<file path="src/rtl/sort_scheduler.sv">
// Sort job sequencer: feeds NCHUNK chunks through the sorting network into the input modules, then drains TOTAL merged words.
// Stalls in LOAD until chunk_valid. Stalls in DRAIN while t_empty. A watchdog aborts SORT/ROUTE waits that exceed TIMEOUT.
module sort_scheduler #(
   parameter int NCHUNK  = 8,
   parameter int CHUNK_W = 512,
   parameter int TOTAL   = 128,
   parameter int TIMEOUT = 255
) (
   input  logic               clk,
   input  logic               rst,
   input  logic               start,
   input  logic               chunk_valid,
   input  logic [CHUNK_W-1:0] chunk_data,
   output logic               chunk_ready,
   output logic [CHUNK_W-1:0] s_din,
   output logic               s_ena,
   input  logic               s_valid,
   output logic [NCHUNK-1:0]  im_ena,
   input  logic [NCHUNK-1:0]  im_done,
   output logic               t_deq,
   input  logic               t_empty,
   output logic [7:0]         out_cnt,
   output logic               started,
   output logic               finished,
   output logic               busy,
   output logic               err
);

   localparam int IDX_W = (NCHUNK > 1) ? $clog2(NCHUNK) : 1;
   localparam int WD_W  = (TIMEOUT > 1) ? $clog2(TIMEOUT + 1) : 1;
   localparam logic [IDX_W-1:0] LAST_IDX = IDX_W'(NCHUNK - 1);
   localparam logic [WD_W-1:0]  WD_LIMIT = WD_W'(TIMEOUT - 1);
   localparam logic [7:0]       TOTAL_C  = 8'(TOTAL);
   localparam logic [NCHUNK-1:0] ONE_HOT0 = NCHUNK'(1);

   typedef enum logic [2:0] {
      IDLE,
      LOAD,
      SORT,
      ROUTE,
      DRAIN,
      DONE
   } state_t;

   state_t            state;
   state_t            state_nxt;
   logic [IDX_W-1:0]  idx;
   logic [WD_W-1:0]   wdog;

   logic job_clear;
   logic load_fire;
   logic sort_fire;
   logic route_fire;
   logic wd_expire;
   logic wd_at_limit;
   logic wd_enter;

   assign wd_at_limit = (wdog == WD_LIMIT);
   assign wd_enter    = ((state_nxt == SORT)  && (state != SORT)) ||
                        ((state_nxt == ROUTE) && (state != ROUTE));

   always_ff @(posedge clk or posedge rst) begin
      if (rst) begin
         state <= IDLE;
      end else begin
         state <= state_nxt;
      end
   end

   always_comb begin
      state_nxt   = state;
      chunk_ready = 1'b0;
      t_deq       = 1'b0;
      busy        = 1'b0;
      finished    = 1'b0;
      job_clear   = 1'b0;
      load_fire   = 1'b0;
      sort_fire   = 1'b0;
      route_fire  = 1'b0;
      wd_expire   = 1'b0;
      case (state)
         IDLE: begin
            if (start) begin
               job_clear = 1'b1;
               state_nxt = LOAD;
            end
         end
         LOAD: begin
            busy        = 1'b1;
            chunk_ready = 1'b1;
            if (chunk_valid) begin
               load_fire = 1'b1;
               state_nxt = SORT;
            end
         end
         SORT: begin
            busy = 1'b1;
            if (s_valid) begin
               sort_fire = 1'b1;
               state_nxt = ROUTE;
            end else if (wd_at_limit) begin
               wd_expire = 1'b1;
               state_nxt = DONE;
            end
         end
         ROUTE: begin
            busy = 1'b1;
            if (im_done[idx]) begin
               route_fire = 1'b1;
               state_nxt  = (idx == LAST_IDX) ? DRAIN : LOAD;
            end else if (wd_at_limit) begin
               wd_expire = 1'b1;
               state_nxt = DONE;
            end
         end
         DRAIN: begin
            busy = 1'b1;
            if (out_cnt >= TOTAL_C) begin
               state_nxt = DONE;
            end else begin
               t_deq = !t_empty;
               // Leave on the same cycle the last word is dequeued so DONE never sees t_deq
               if (t_deq && (out_cnt == TOTAL_C - 8'd1)) begin
                  state_nxt = DONE;
               end
            end
         end
         DONE: begin
            finished = 1'b1;
            if (start) begin
               job_clear = 1'b1;
               state_nxt = LOAD;
            end
         end
         default: begin
            state_nxt = IDLE;
         end
      endcase
   end

   always_ff @(posedge clk or posedge rst) begin
      if (rst) begin
         idx     <= '0;
         s_din   <= '0;
         s_ena   <= 1'b0;
         im_ena  <= '0;
         out_cnt <= '0;
         started <= 1'b0;
         err     <= 1'b0;
         wdog    <= '0;
      end else begin
         s_ena <= load_fire;
         if (load_fire) begin
            s_din <= chunk_data;
         end

         if (job_clear) begin
            idx     <= '0;
            out_cnt <= '0;
            started <= 1'b0;
            err     <= 1'b0;
         end

         if (sort_fire) begin
            im_ena <= ONE_HOT0 << idx;
         end else if (route_fire) begin
            im_ena <= '0;
            if (idx != LAST_IDX) begin
               idx <= idx + 1'b1;
            end
         end else if (wd_expire) begin
            im_ena <= '0;
            err    <= 1'b1;
         end

         if (t_deq) begin
            started <= 1'b1;
            if (out_cnt != 8'hFF) begin
               out_cnt <= out_cnt + 8'd1;
            end
         end

         if (wd_enter) begin
            wdog <= '0;
         end else if ((state == SORT) || (state == ROUTE)) begin
            wdog <= wdog + 1'b1;
         end
      end
   end

endmodule

</file>
<file path="config.mk">
export PLATFORM = ihp-sg13g2
export DESIGN_NAME = sort_scheduler
export DESIGN_NICKNAME = d
export VERILOG_FILES = /design/src/rtl/sort_scheduler.sv
export SDC_FILE = /design/constraint.sdc
export NUM_CORES = 1
export LEC_CHECK = 0
export CAP_MARGIN = 20
export CORE_AREA = 20 20 340 343
export DETAILED_ROUTE_END_ITERATION = 10
export DIE_AREA = 0 0 360 363
export DONT_BUFFER_PORTS = 1
export HOLD_SLACK_MARGIN = 0.12
export PLACE_DENSITY = 0.67
export SYNTH_ARGS = -nofsm -noshare
export SYNTH_HDL_FRONTEND = slang
export SYNTH_SLANG_ARGS = --single-unit
</file>
<file path="constraint.sdc">
create_clock -name clk -period 28.9 [get_ports clk]
set_input_delay 1.445 -clock clk [delete_from_list [all_inputs] [get_ports clk]]
set_output_delay 1.445 -clock clk [all_outputs]
set_load 0.05 [all_outputs]
</file>
# ---- Word-level counts from Yosys, hierarchy flattened
# Cells that the tools add are included.
dict set report word_totals {
  regBits 545
  input_bits 526
  output_inout_bits 535
  wordCells 87
}
dict set report classes {
  n_addsub 3
  order_cmp 2
  eq_ne 14
  shifts 1
  n_mux 46
  n_reduce_logical 12
}
# op n
set ops {}
lappend ops {{$mux 8} 8}
lappend ops {{$mux 3} 12}
lappend ops {{$mux 1} 23}
lappend ops {{$add 8x1->8 const B} 2}
lappend ops {{$pmux 3 s5} 1}
lappend ops {{$eq 3x2->1 const B} 4}
lappend ops {{$eq 3x3->1 const B} 3}
lappend ops {{$eq 8x7->1 const B} 1}
lappend ops {{$eq 8x8->1 const B} 1}
lappend ops {{$ge 8x8->1 const B} 1}
lappend ops {{$ne 8x8->1 const B} 1}
lappend ops {{$shl 1x3->8 const A} 1}
lappend ops {{$ne 3x2->1 const B} 2}
lappend ops {{$lt 3x4->1 const B} 1}
lappend ops {{$reduce_bool 2->1} 2}
lappend ops {{$reduce_or 4->1} 1}
lappend ops {{$add 3x1->3 const B} 1}
lappend ops {{$bmux 1 s3} 1}
lappend ops {{$eq 3x1->1 const B} 1}
lappend ops {{$logic_and 1x1->1} 3}
lappend ops {{$logic_not 3->1} 1}
lappend ops {{$ne 3x3->1 const B} 1}
lappend ops {{$reduce_bool 3->1} 1}
lappend ops {{$logic_or 1x1->1} 2}
lappend ops {{other kinds (3)} 3}

# ---- Logic depth before layout (Yosys ltp)
# Gate-level depths: netlist of run 1.
dict set report logic_depth {
  word_depth 9
  mapped_depth 8
}

# ---- Least setup slack after synthesis of run 1
# OpenSTA, ideal clock, no wires.
dict set report synth_path {
  kind {input to output}
  start {input t_empty}
  end {output t_deq}
  t_arrival_ps 1849
  required_ps 27455
  setup_slack_ps 25606
  cell_stages 3
  n_path_buf 1
  cell_sequence {or2_1 > nor3_1 > buf_2}
}
dict set report synth_via {
  elab_chain_len 3
}
# element line_no
set synth_rtl {}
lappend synth_rtl {{start, declared} 21} ;# input logic t_empty,
lappend synth_rtl {{$logic_not 1->1} 121} ;# t_deq = !t_empty;
lappend synth_rtl {{$mux 1} 118} ;# if (out_cnt >= TOTAL_C) begin
lappend synth_rtl {{$mux 1} 81} ;# case (state)
lappend synth_rtl {{end, declared} 20} ;# output logic t_deq,
# Every way passes these cells.

==> results of run 1 <==
-- state kept, by name, indices dropped and copies added (netlist names) --
register and count:
s_ena 1, idx 3, err 1, s_din 512
started 1, im_ena 8, wdog 8, state 3
out_cnt 8
-- cells in the mapped netlist --
| cell | count |
|---|---|
| mux2_2 | 1 |
| nor2b_1 | 8 |
| nand2b_2 | 1 |
| nand2_2 | 1 |
| inv_1 | 7 |
| and2_1 | 5 |
| buf_8 | 50 |
| nor2b_2 | 1 |
| a22oi_1 | 4 |
| nand2_1 | 16 |
| nor4_1 | 4 |
| or4_1 | 1 |
| mux4_1 | 1 |
| nor3_2 | 1 |
| buf_2 | 3 |
| nor2_1 | 20 |
| buf_16 | 4 |
| nand2b_1 | 9 |
| dfrbpq_1 | 545 |
| xnor2_1 | 5 |
| xor2_1 | 4 |
| nand3_1 | 13 |
| nor2_2 | 1 |
| buf_1 | 6 |
| nand4_1 | 2 |
| a21o_1 | 9 |
| nor3_1 | 9 |
| buf_4 | 10 |
| or2_1 | 1 |
| a21oi_1 | 11 |
| mux2_1 | 519 |
| nand3b_1 | 2 |
| o21ai_1 | 10 |
| and3_1 | 1 |
| nor4_2 | 2 |
-- layer usage --
layer | track usage | up-vias | wire (microns)
Metal4 | 0.00250 | 4 | 1450
Metal5 | 0 | - | 24
Metal3 | 0.197 | 169 | 57300
Metal2 | 0.217 | 5879 | 48300
Metal1 | - | 5429 | -
-- where the power goes --
part	internal [uW]	switching [uW]
logic	255	135
clock network	492	231
registers	1530	836
total	2280	1200
-- per-stage QoR --
step | util | power, uW
global route | 0.427 | 3570
global placement | 0.383 | 2750
detailed placement | 0.383 | 2760
finish | 0.427 | 3480
floorplan | - | 2630
CTS | 0.427 | 3490
-- worst min-delay path: stages (launching register included) --
cell,delay [ns]
dfrbpq_1,0.18
xnor2_1,0.08
nor2_1,0.03
-- final timing paths --
check | from | to | slack, ns
max | rst | s_din[54]$_DFFE_PP0P_ | 25.19
min | wdog[7]$_DFFE_PP0P_ | wdog[7]$_DFFE_PP0P_ | 0.32
max reg2reg | state[2]$_DFF_PP0_ | s_din[301]$_DFFE_PP0P_ | 26.02
min reg2reg | wdog[7]$_DFFE_PP0P_ | wdog[7]$_DFFE_PP0P_ | 0.32
max in group clk | t_empty | t_deq | 25.22
min in group asynchronous | rst | s_din[218]$_DFFE_PP0P_ | 1.40
-- layout by cell type, fill, tap and decap left out, types with 10 or more instances in the layout --
cell type	n
mux2_1	519
buf_1	183
o21ai_1	10
dfrbpq_1	545
buf_16	98
nand2_1	16
a21oi_1	11
nand3_1	13
nor2_1	20
-- layout make-up --
type,count,area [sq um],share of cell area
Antenna cell,1,5.44,0.000126
Clock buffer,98,4450,0.102
Sequential cell,545,26700,0.616
Clock inverter,1,5.44,0.000126
Inverter,7,38.1,0.000879
Multi-Input combinational cell,662,10900,0.250
Timing Repair Buffer,183,1330,0.0306
-- cells by family after synthesis --
family	Yosys count
buf+inv	80
flops	545
mux	521
xor+xnor	9
simple gates	98
compound gates	34
==> flow_summary.ini, run 1 <==
[floorplanning]
num_rows = 84
ios = 1061
nWellTaps = 0
die_h_microns = 363
design.core.area_sq_mm = 0.102
dieArea_sq_mm = 0.131
initial_core_util = 0.386
dieWidth_microns = 360

[clock_tree]
cts_tree = done
cts_inserted_buffers = 86
cts_buffer_depth = 3
cts_sinks = 545
cts_hold_buffers = 0
clk_latency_ns = 0.34
cts-root-buf = buf_16
cts-resized-gates = 0
clk_pin_slew_worst_paths_ns = 0.02
ctsHtreeMaxLevel = 4
postCtsSetupRepairBufs = 0

[sta]
clock_skew_ns = 0.0131
period_needed_ns = 3.71
tightest_slew_ns = 0.848
rsz0062_at_grt = no
drv_fanout = 1
setup_viol = 0
tns_ns = 0
hold_ws_ns = 0.320
fin_crit_sh = 0.128
max_clock_freq_mhz = 269
relSlewSlack = 0.662
finalWorstSetupSlack_ns = 25.19
drv_slew = 0
hold_violations = 0

[setup_path]
worstPathArrival_ns = 3.86
cp_num_cells = 11
rr_worst_depth = 12
cp_cell_sequence = inv_1 > buf_1 > buf_1 > buf_1 > buf_1 > buf_1 > buf_1 > buf_1 > buf_1 > buf_1 > buf_1
crit_fanout = 8
crit_family = buffers and inverters
worstPathRequired_ns = 29.05
crit_slowest_cell = buf_1
crit_buf_inv = 11
cp_common_cell = buf_1
cpPeakStageDelay_ns = 0.25
critical_path_class = input port to async pin
crit_path_end_kind = async pin
worstSetupStartpointType = input port

[logic_synthesis]
synth_top_cell_area_share = 0.682
yosys.area_share.simple = 0.0229
synth_compound_area_frac = 0.00889
synthTopCellsByArea = dfrbpq_1 68%, mux2_1 24%, buf_8 3.0%, buf_16 0.46%, buf_4 0.37%
ys_seq_area_frac = 0.682
avgSynthCellArea_sq_um = 30.4
synth_comb_area_leader = multiplexers
synthDistinctLibCells = 35
ys_ff_latch = 545
synthesis.area_sq_mm = 0.0392
yosys_warnings = 1
synth_cells = 1287
synth_top_area_cell = dfrbpq_1
synthXorXnorAreaFrac = 0.00334
synthMuxAreaShare = 0.242
syn_nets = 1813

[detailed_routing]
vias = 11500
drtPass1Iterations = 4
wl_microns = 107000
ant_nets = 0
route.detailed.drc = 0
wl_per_cell_microns = 71.6
viasPerCell = 7.67
drtIter0Drc = 529

[grt]
grt_max_degree = 17
grt_pass1_wl_microns = 141000
grt-ovfl-total = 0
antenna_found_initial = 2
grt_pass1_vias = 12400
grt.total_usage = 0.104

[final_layout]
layout-drive-gt1-share = 0.0709
stdcell_count = 1497
finalInstanceArea_sq_mm = 0.0434
synthToLayoutAreaGrowth_pct = 10.7
fin_nets = 2011
fillers = 5454

[run]
drv_cap = 0

[placed_design]
placed_cell_area_sq_mm = 0.0389
dp_cells = 1397
post-place-ws_ns = 24.81
hpwlAfterDp_microns = 91800
portBuffers = 0
place.gp.congestion = 0.784

[pwr]
max-vdd-ir-drop_v = 0.000591
p_leak_uw = 4.03
power_density_mw_per_mm2 = 80.3

[min_path]
min_path_cells = 2
worstHoldPathType = flop to flop

[run_status]
status = finished with violations
violations = max-fanout violations
Note: power is estimated with default switching activity, not from simulation.
==> run 2: changes to the inputs <==
==> config.mk (replaced) <==
export PLATFORM = ihp-sg13g2
export DESIGN_NAME = sort_scheduler
export DESIGN_NICKNAME = d
export VERILOG_FILES = /design/src/rtl/sort_scheduler.sv
export SDC_FILE = /design/constraint.sdc
export NUM_CORES = 1
export LEC_CHECK = 0
export ABC_AREA = 1
export CAP_MARGIN = 20
export CORE_AREA = 20 20 341 344
export DETAILED_ROUTE_END_ITERATION = 10
export DIE_AREA = 0 0 361 364
export DONT_BUFFER_PORTS = 1
export HOLD_SLACK_MARGIN = 0.12
export PLACE_DENSITY = 0.66
export SYNTH_ARGS = -nofsm -noshare
export SYNTH_HDL_FRONTEND = slang
export SYNTH_SLANG_ARGS = --single-unit
==> constraint.sdc (replaced) <==
create_clock -name clk -period 3.8 [get_ports clk]
set_input_delay 0.19 -clock clk [delete_from_list [all_inputs] [get_ports clk]]
set_output_delay 0.19 -clock clk [all_outputs]
set_load 0.05 [all_outputs]
==> flow_summary.ini, run 2 <==
[run_status]
status = finished with violations
violations = max-fanout violations

[final_layout]
multi_input_comb_area_sq_mm = 0.0107
regMostFlops = s_din
synthToLayoutAreaGrowth_pct = 35.7
final_cell_mix = 545 x dfrbpq_1, 517 x dlygate4sd3_1, 512 x mux2_1
largest_reg_flops = 512
regArea_sq_mm = 0.0267
fin_nets = 2568
final_core_util = 0.503
layout-drive-gt1-share = 0.0599
fillers = 4825
final_common_cell = dfrbpq_1

[sta]
fin_crit_sh = 0.607
max_clock_freq_mhz = 433
rsz0062_at_grt = no
setup_viol = 0
clock_skew_ns = 0.0100
tns_ns = 0
hold_ws_ns = 0.179
relSlewSlack = 0.682
drv_slew = 0
hold_violations = 0
tightest_slew_ns = 0.797
drv_fanout = 1
period_needed_ns = 2.31
finalWorstSetupSlack_ns = 1.49

[logic_synthesis]
yosys-top-cells-count = 545 x dfrbpq_1, 512 x mux2_1, 57 x nand2_1
synthTopCellsByArea = dfrbpq_1 70%, mux2_1 24%, buf_2 1.3%, nand2_1 1.1%, o21ai_1 0.52%
ys_seq_area_frac = 0.699
synth_most_common_cell = dfrbpq_1
synthDistinctLibCells = 26
yosys_warnings = 1
syn_nets = 1843
synth_cells = 1317
synthesis.area_sq_mm = 0.0382
synth_ff_type = dfrbpq_1
synth_top_cell_area_share = 0.699
ys_ff_latch = 545
avgSynthCellArea_sq_um = 29.0
synth_top_area_cell = dfrbpq_1

[setup_path]
crit_slowest_cell = nand2_1
cp_cell_sequence = inv_4 > nand2_2 > nor2_2 > nand2_1 > buf_1 > buf_1 > buf_1 > buf_1 > buf_1 > mux2_1
crit_fanout = 8
crit_family = buffers and inverters
crit_buf_inv = 6
crit_path_end_kind = flop
cp_common_cell = buf_1
worstSetupStartpointType = flop
cpPeakStageDelay_ns = 0.27
critical_path_class = flop to flop
rr_worst_depth = 10
worstPathRequired_ns = 4.00
cp_num_cells = 10
worstPathArrival_ns = 2.51

[grt]
grt_max_degree = 17
use_metal4 = 0.00770
antenna_found_initial = 2
grt_pass1_wl_microns = 154000
busiest_layer = Metal2
gr-usage-metal2 = 0.239
grt-ovfl-total = 0
grt.total_usage = 0.112
grt_pass1_vias = 14100
grtUsagemetal3 = 0.203

[min_path]
worstHoldPathType = input port to async pin

[pwr]
max-vdd-ir-drop_v = 0.00530
power_density_mw_per_mm2 = 530
p_leak_uw = 3.82
power_uw = 27500

[floorplanning]
nWellTaps = 0
dieWidth_microns = 361
initial_core_util = 0.371
ios = 1061
design.core.area_sq_mm = 0.103
die_h_microns = 364
dieArea_sq_mm = 0.131
num_rows = 85

[detailed_routing]
drtPass1Iterations = 5
wl_microns = 128000
route.detailed.drc = 0
wl_per_cell_microns = 62.2
ant_nets = 0
vias = 15100
drtIter0Drc = 1232
viasPerCell = 7.33

[clock_tree]
cts_buffer_depth = 3
cts-root-buf = buf_16
clk_latency_ns = 0.33
clk_pin_slew_worst_paths_ns = 0.03
cts_sinks = 545
postCtsSetupRepairBufs = 0
cts_inserted_buffers = 86
cts_tree = done
ctsHtreeMaxLevel = 4
cts_hold_buffers = 308
cts-resized-gates = 0

[placed_design]
portBuffers = 0
hpwlAfterDp_microns = 89600
post-place-ws_ns = 1.57
place.gp.congestion = 0.789

[run]
drv_cap = 0
run 2: cell count changes in the layout (fill, tap and decap cells not counted), moves of 5 or more:
cell / change
a21o_1: -7
and2_1: -5
dlygate4sd3_1: +517
inv_1: +26
inv_2: +5
mux2_1: -7
nand2_1: +41
nand2b_1: -9
nand3_1: +5
nor2_1: -7
nor2_2: +9
nor2b_1: -5
o21ai_1: +12
run 2: through the flow:
step	instances	cell area (sq um)
after CTS	1844	48400
after global placement	1437	38900
final	2054	51800
after global routing	2054	51800
after floorplan	1317	38200
after detailed placement	1437	38900
run 2: layer usage:
| layer | vias up | wire [microns] |
|---|---|---|
| Metal1 | 6520 | - |
| Metal2 | 7803 | 56500 |
| Metal3 | 702 | 64000 |
| Metal4 | 34 | 6900 |
| Metal5 | - | 383 |
run 2: cells by family (layout without fill, tap and decap cells):
family,after synthesis,after routing,synth area share
AO/OA/AOI/OAI,36,36,0.00893
buffers and inverters,102,838,0.0215
flip-flops,545,545,0.699
other,0,1,0
AND/OR/NAND/NOR,118,118,0.0259
XOR/XNOR,4,4,0.00152
multiplexers,512,512,0.243
run 2: cell type report:
| class | instances | share of cell area |
|---|---|---|
| diodes | 1 | 0.000105 |
| clock buffers | 98 | 0.0857 |
| clock inverters | 1 | 0.000105 |
| inverters | 41 | 0.00479 |
| multi-input cells | 670 | 0.206 |
| flip-flops and latches | 545 | 0.515 |
| repair buffers | 698 | 0.188 |
run 2: where the power goes:
group,switching (uW),internal [uW]
clock network,1860,3740
logic,1420,2270
registers,6570,11600
run 2: final timing paths:
check	start	endpoint	slack (ns)
max	state[2]$_DFF_PP0_	s_din[159]$_DFFE_PP0P_	1.49
min reg2reg	wdog[2]$_DFFE_PP0P_	wdog[2]$_DFFE_PP0P_	0.31
max in group asynchronous	rst	s_din[163]$_DFFE_PP0P_	2.52
min	rst	s_din[471]$_DFFE_PP0P_	0.18
max reg2reg	state[2]$_DFF_PP0_	s_din[159]$_DFFE_PP0P_	1.49
min in group clk	chunk_valid	s_ena$_DFF_PP0_	0.22
==> run 3: changes to the inputs <==
==> constraint.sdc (replaced) <==
create_clock -name clk -period 2.3 [get_ports clk]
set_input_delay 0.115 -clock clk [delete_from_list [all_inputs] [get_ports clk]]
set_output_delay 0.115 -clock clk [all_outputs]
set_load 0.05 [all_outputs]
==> flow_summary.ini, run 3 (synthesis gave the netlist of run 2 again) <==
[run]
drv_cap = 0

[detailed_routing]
wl_metal2_microns = 62300
ant_nets = 0
routed-wl-metal4_microns = 9480
drtIter0Drc = 1315
wl_per_cell_microns = 62.0
wl_microns = 139000
viasPerCell = 7.33
route.detailed.drc = 0
drtPass1Iterations = 5
route.metal3.wl_microns = 66200
vias = 16400

[clock_tree]
clk_pin_slew_worst_paths_ns = 0.03
cts-root-buf = buf_16
ctsHtreeMaxLevel = 4
cts_sinks = 545
cts_buffer_depth = 3
cts_inserted_buffers = 86
cts_tree = done
postCtsSetupRepairBufs = 0
clk_latency_ns = 0.35

[sta]
rsz0062_at_grt = no
fin_crit_sh = 0.922
max_clock_freq_mhz = 472
hold_violations = 0
tns_ns = 0
relSlewSlack = 0.796
tightest_slew_ns = 0.511
drv_slew = 0
drv_fanout = 1
setup_viol = 0
clock_skew_ns = 0.0383
period_needed_ns = 2.12
finalWorstSetupSlack_ns = 0.179

[grt]
grt_max_degree = 17
grt_pass1_vias = 14200
grt-ovfl-total = 0
antenna_found_initial = 10
grt.total_usage = 0.113
grt_pass1_wl_microns = 157000

[final_layout]
synthToLayoutAreaGrowth_pct = 43.3
layout-drive-gt1-share = 0.0600
final_common_cell = dlygate4sd3_1
regArea_sq_mm = 0.0267
multi_input_comb_area_sq_mm = 0.0107
largest_reg_flops = 512
regMostFlops = s_din
final_cell_mix = 684 x dlygate4sd3_1, 545 x dfrbpq_1, 512 x mux2_1
fin_nets = 2749
fillers = 4576

[setup_path]
crit_slowest_cell = dlygate4sd3_1
worstPathArrival_ns = 2.33
worstSetupStartpointType = flop
worstPathRequired_ns = 2.51
crit_buf_inv = 6
crit_path_end_kind = flop
crit_family = buffers and inverters
crit_fanout = 8
cpPeakStageDelay_ns = 0.44
cp_common_cell = buf_1
cp_cell_sequence = inv_4 > nand2_2 > nor2_2 > nand2_2 > buf_8 > buf_1 > buf_1 > buf_1 > mux2_1 > dlygate4sd3_1
critical_path_class = flop to flop

[run_status]
status = finished with violations
violations = max-fanout violations

[floorplanning]
num_rows = 85
design.core.area_sq_mm = 0.103
dieWidth_microns = 361
ios = 1061
die_h_microns = 364
nWellTaps = 0
initial_core_util = 0.371
dieArea_sq_mm = 0.131

[pwr]
p_leak_uw = 3.72
power_density_mw_per_mm2 = 869
max-vdd-ir-drop_v = 0.0219

[placed_design]
portBuffers = 0
hpwlAfterDp_microns = 90500
place.gp.congestion = 0.797
post-place-ws_ns = 0.331

[min_path]
worstHoldPathType = input port to flop
-- run 3: changes by cell type in the layout (fill, tap and decap cells not counted) --
cell,previous run,this run
buf_8,0,2
buf_4,1,2
inv_8,0,1
inv_4,3,2
nand2_2,5,6
dlygate4sd3_1,517,684
nand2_1,57,56
buf_2,1,8
buf_1,179,183
-- run 3: per-layer routing --
metal	part of all wire	GRT usage
Metal2	0.45	0.256
Metal3	0.48	0.197
Metal4	0.068	0.00566
Metal5	0.0049	0
-- run 3: layout make-up --
| type | instances | share of cell area |
|---|---|---|
| Multi-Input combinational cell | 670 | 0.195 |
| Sequential cell | 545 | 0.488 |
| Antenna cell | 1 | 0.0000994 |
| Clock buffer | 98 | 0.0812 |
| Inverter | 41 | 0.00467 |
| Clock inverter | 1 | 0.0000994 |
| Timing Repair Buffer | 879 | 0.231 |
-- run 3: report_power, final --
group,switching (uW),internal (uW)
logic,2770,5280
clock network,3090,6180
registers,11000,19200
-- run 3: what timing repair did --
item / 4_1_cts / 5_1_grt
setup endpoints to repair: 0 / 9
hold buffers: 311 / 373
gates resized for setup: 0 / 1
hold endpoints to repair: 535 / 428
-- run 3: through the flow --
stage / instances / hold WS, ns / utilization / area (sq um) / power (uW)
2_1_floorplan: 1317 / 0.246 / - / 38200 / 32200
3_5_place_dp: 1451 / 0.247 / 0.380 / 39100 / 34900
5_1_grt: 2235 / 0.110 / 0.531 / 54700 / 48500
4_1_cts: 1861 / -0.145 / 0.472 / 48600 / 44300
6_report: 2235 / 0.260 / 0.531 / 54700 / 47500
3_3_place_gp: 1451 / 0.247 / 0.380 / 39100 / 34700
-- run 3: worst paths after layout --
path                                     start  cells after the start  slack (ns)                      to
setup / recovery            state[2]$_DFF_PP0_                     10        0.18  s_din[422]$_DFFE_PP0P_
hold / removal                 chunk_data[500]                      2        0.26  s_din[500]$_DFFE_PP0P_
setup reg to reg            state[2]$_DFF_PP0_                     10        0.18  s_din[422]$_DFFE_PP0P_
hold reg to reg            wdog[6]$_DFFE_PP0P_                      2        0.31     wdog[6]$_DFFE_PP0P_
max in group asynchronous                  rst                      7        0.74  s_din[339]$_DFFE_PP0P_
min in group asynchronous                  rst                      2        0.43  s_din[168]$_DFFE_PP0P_
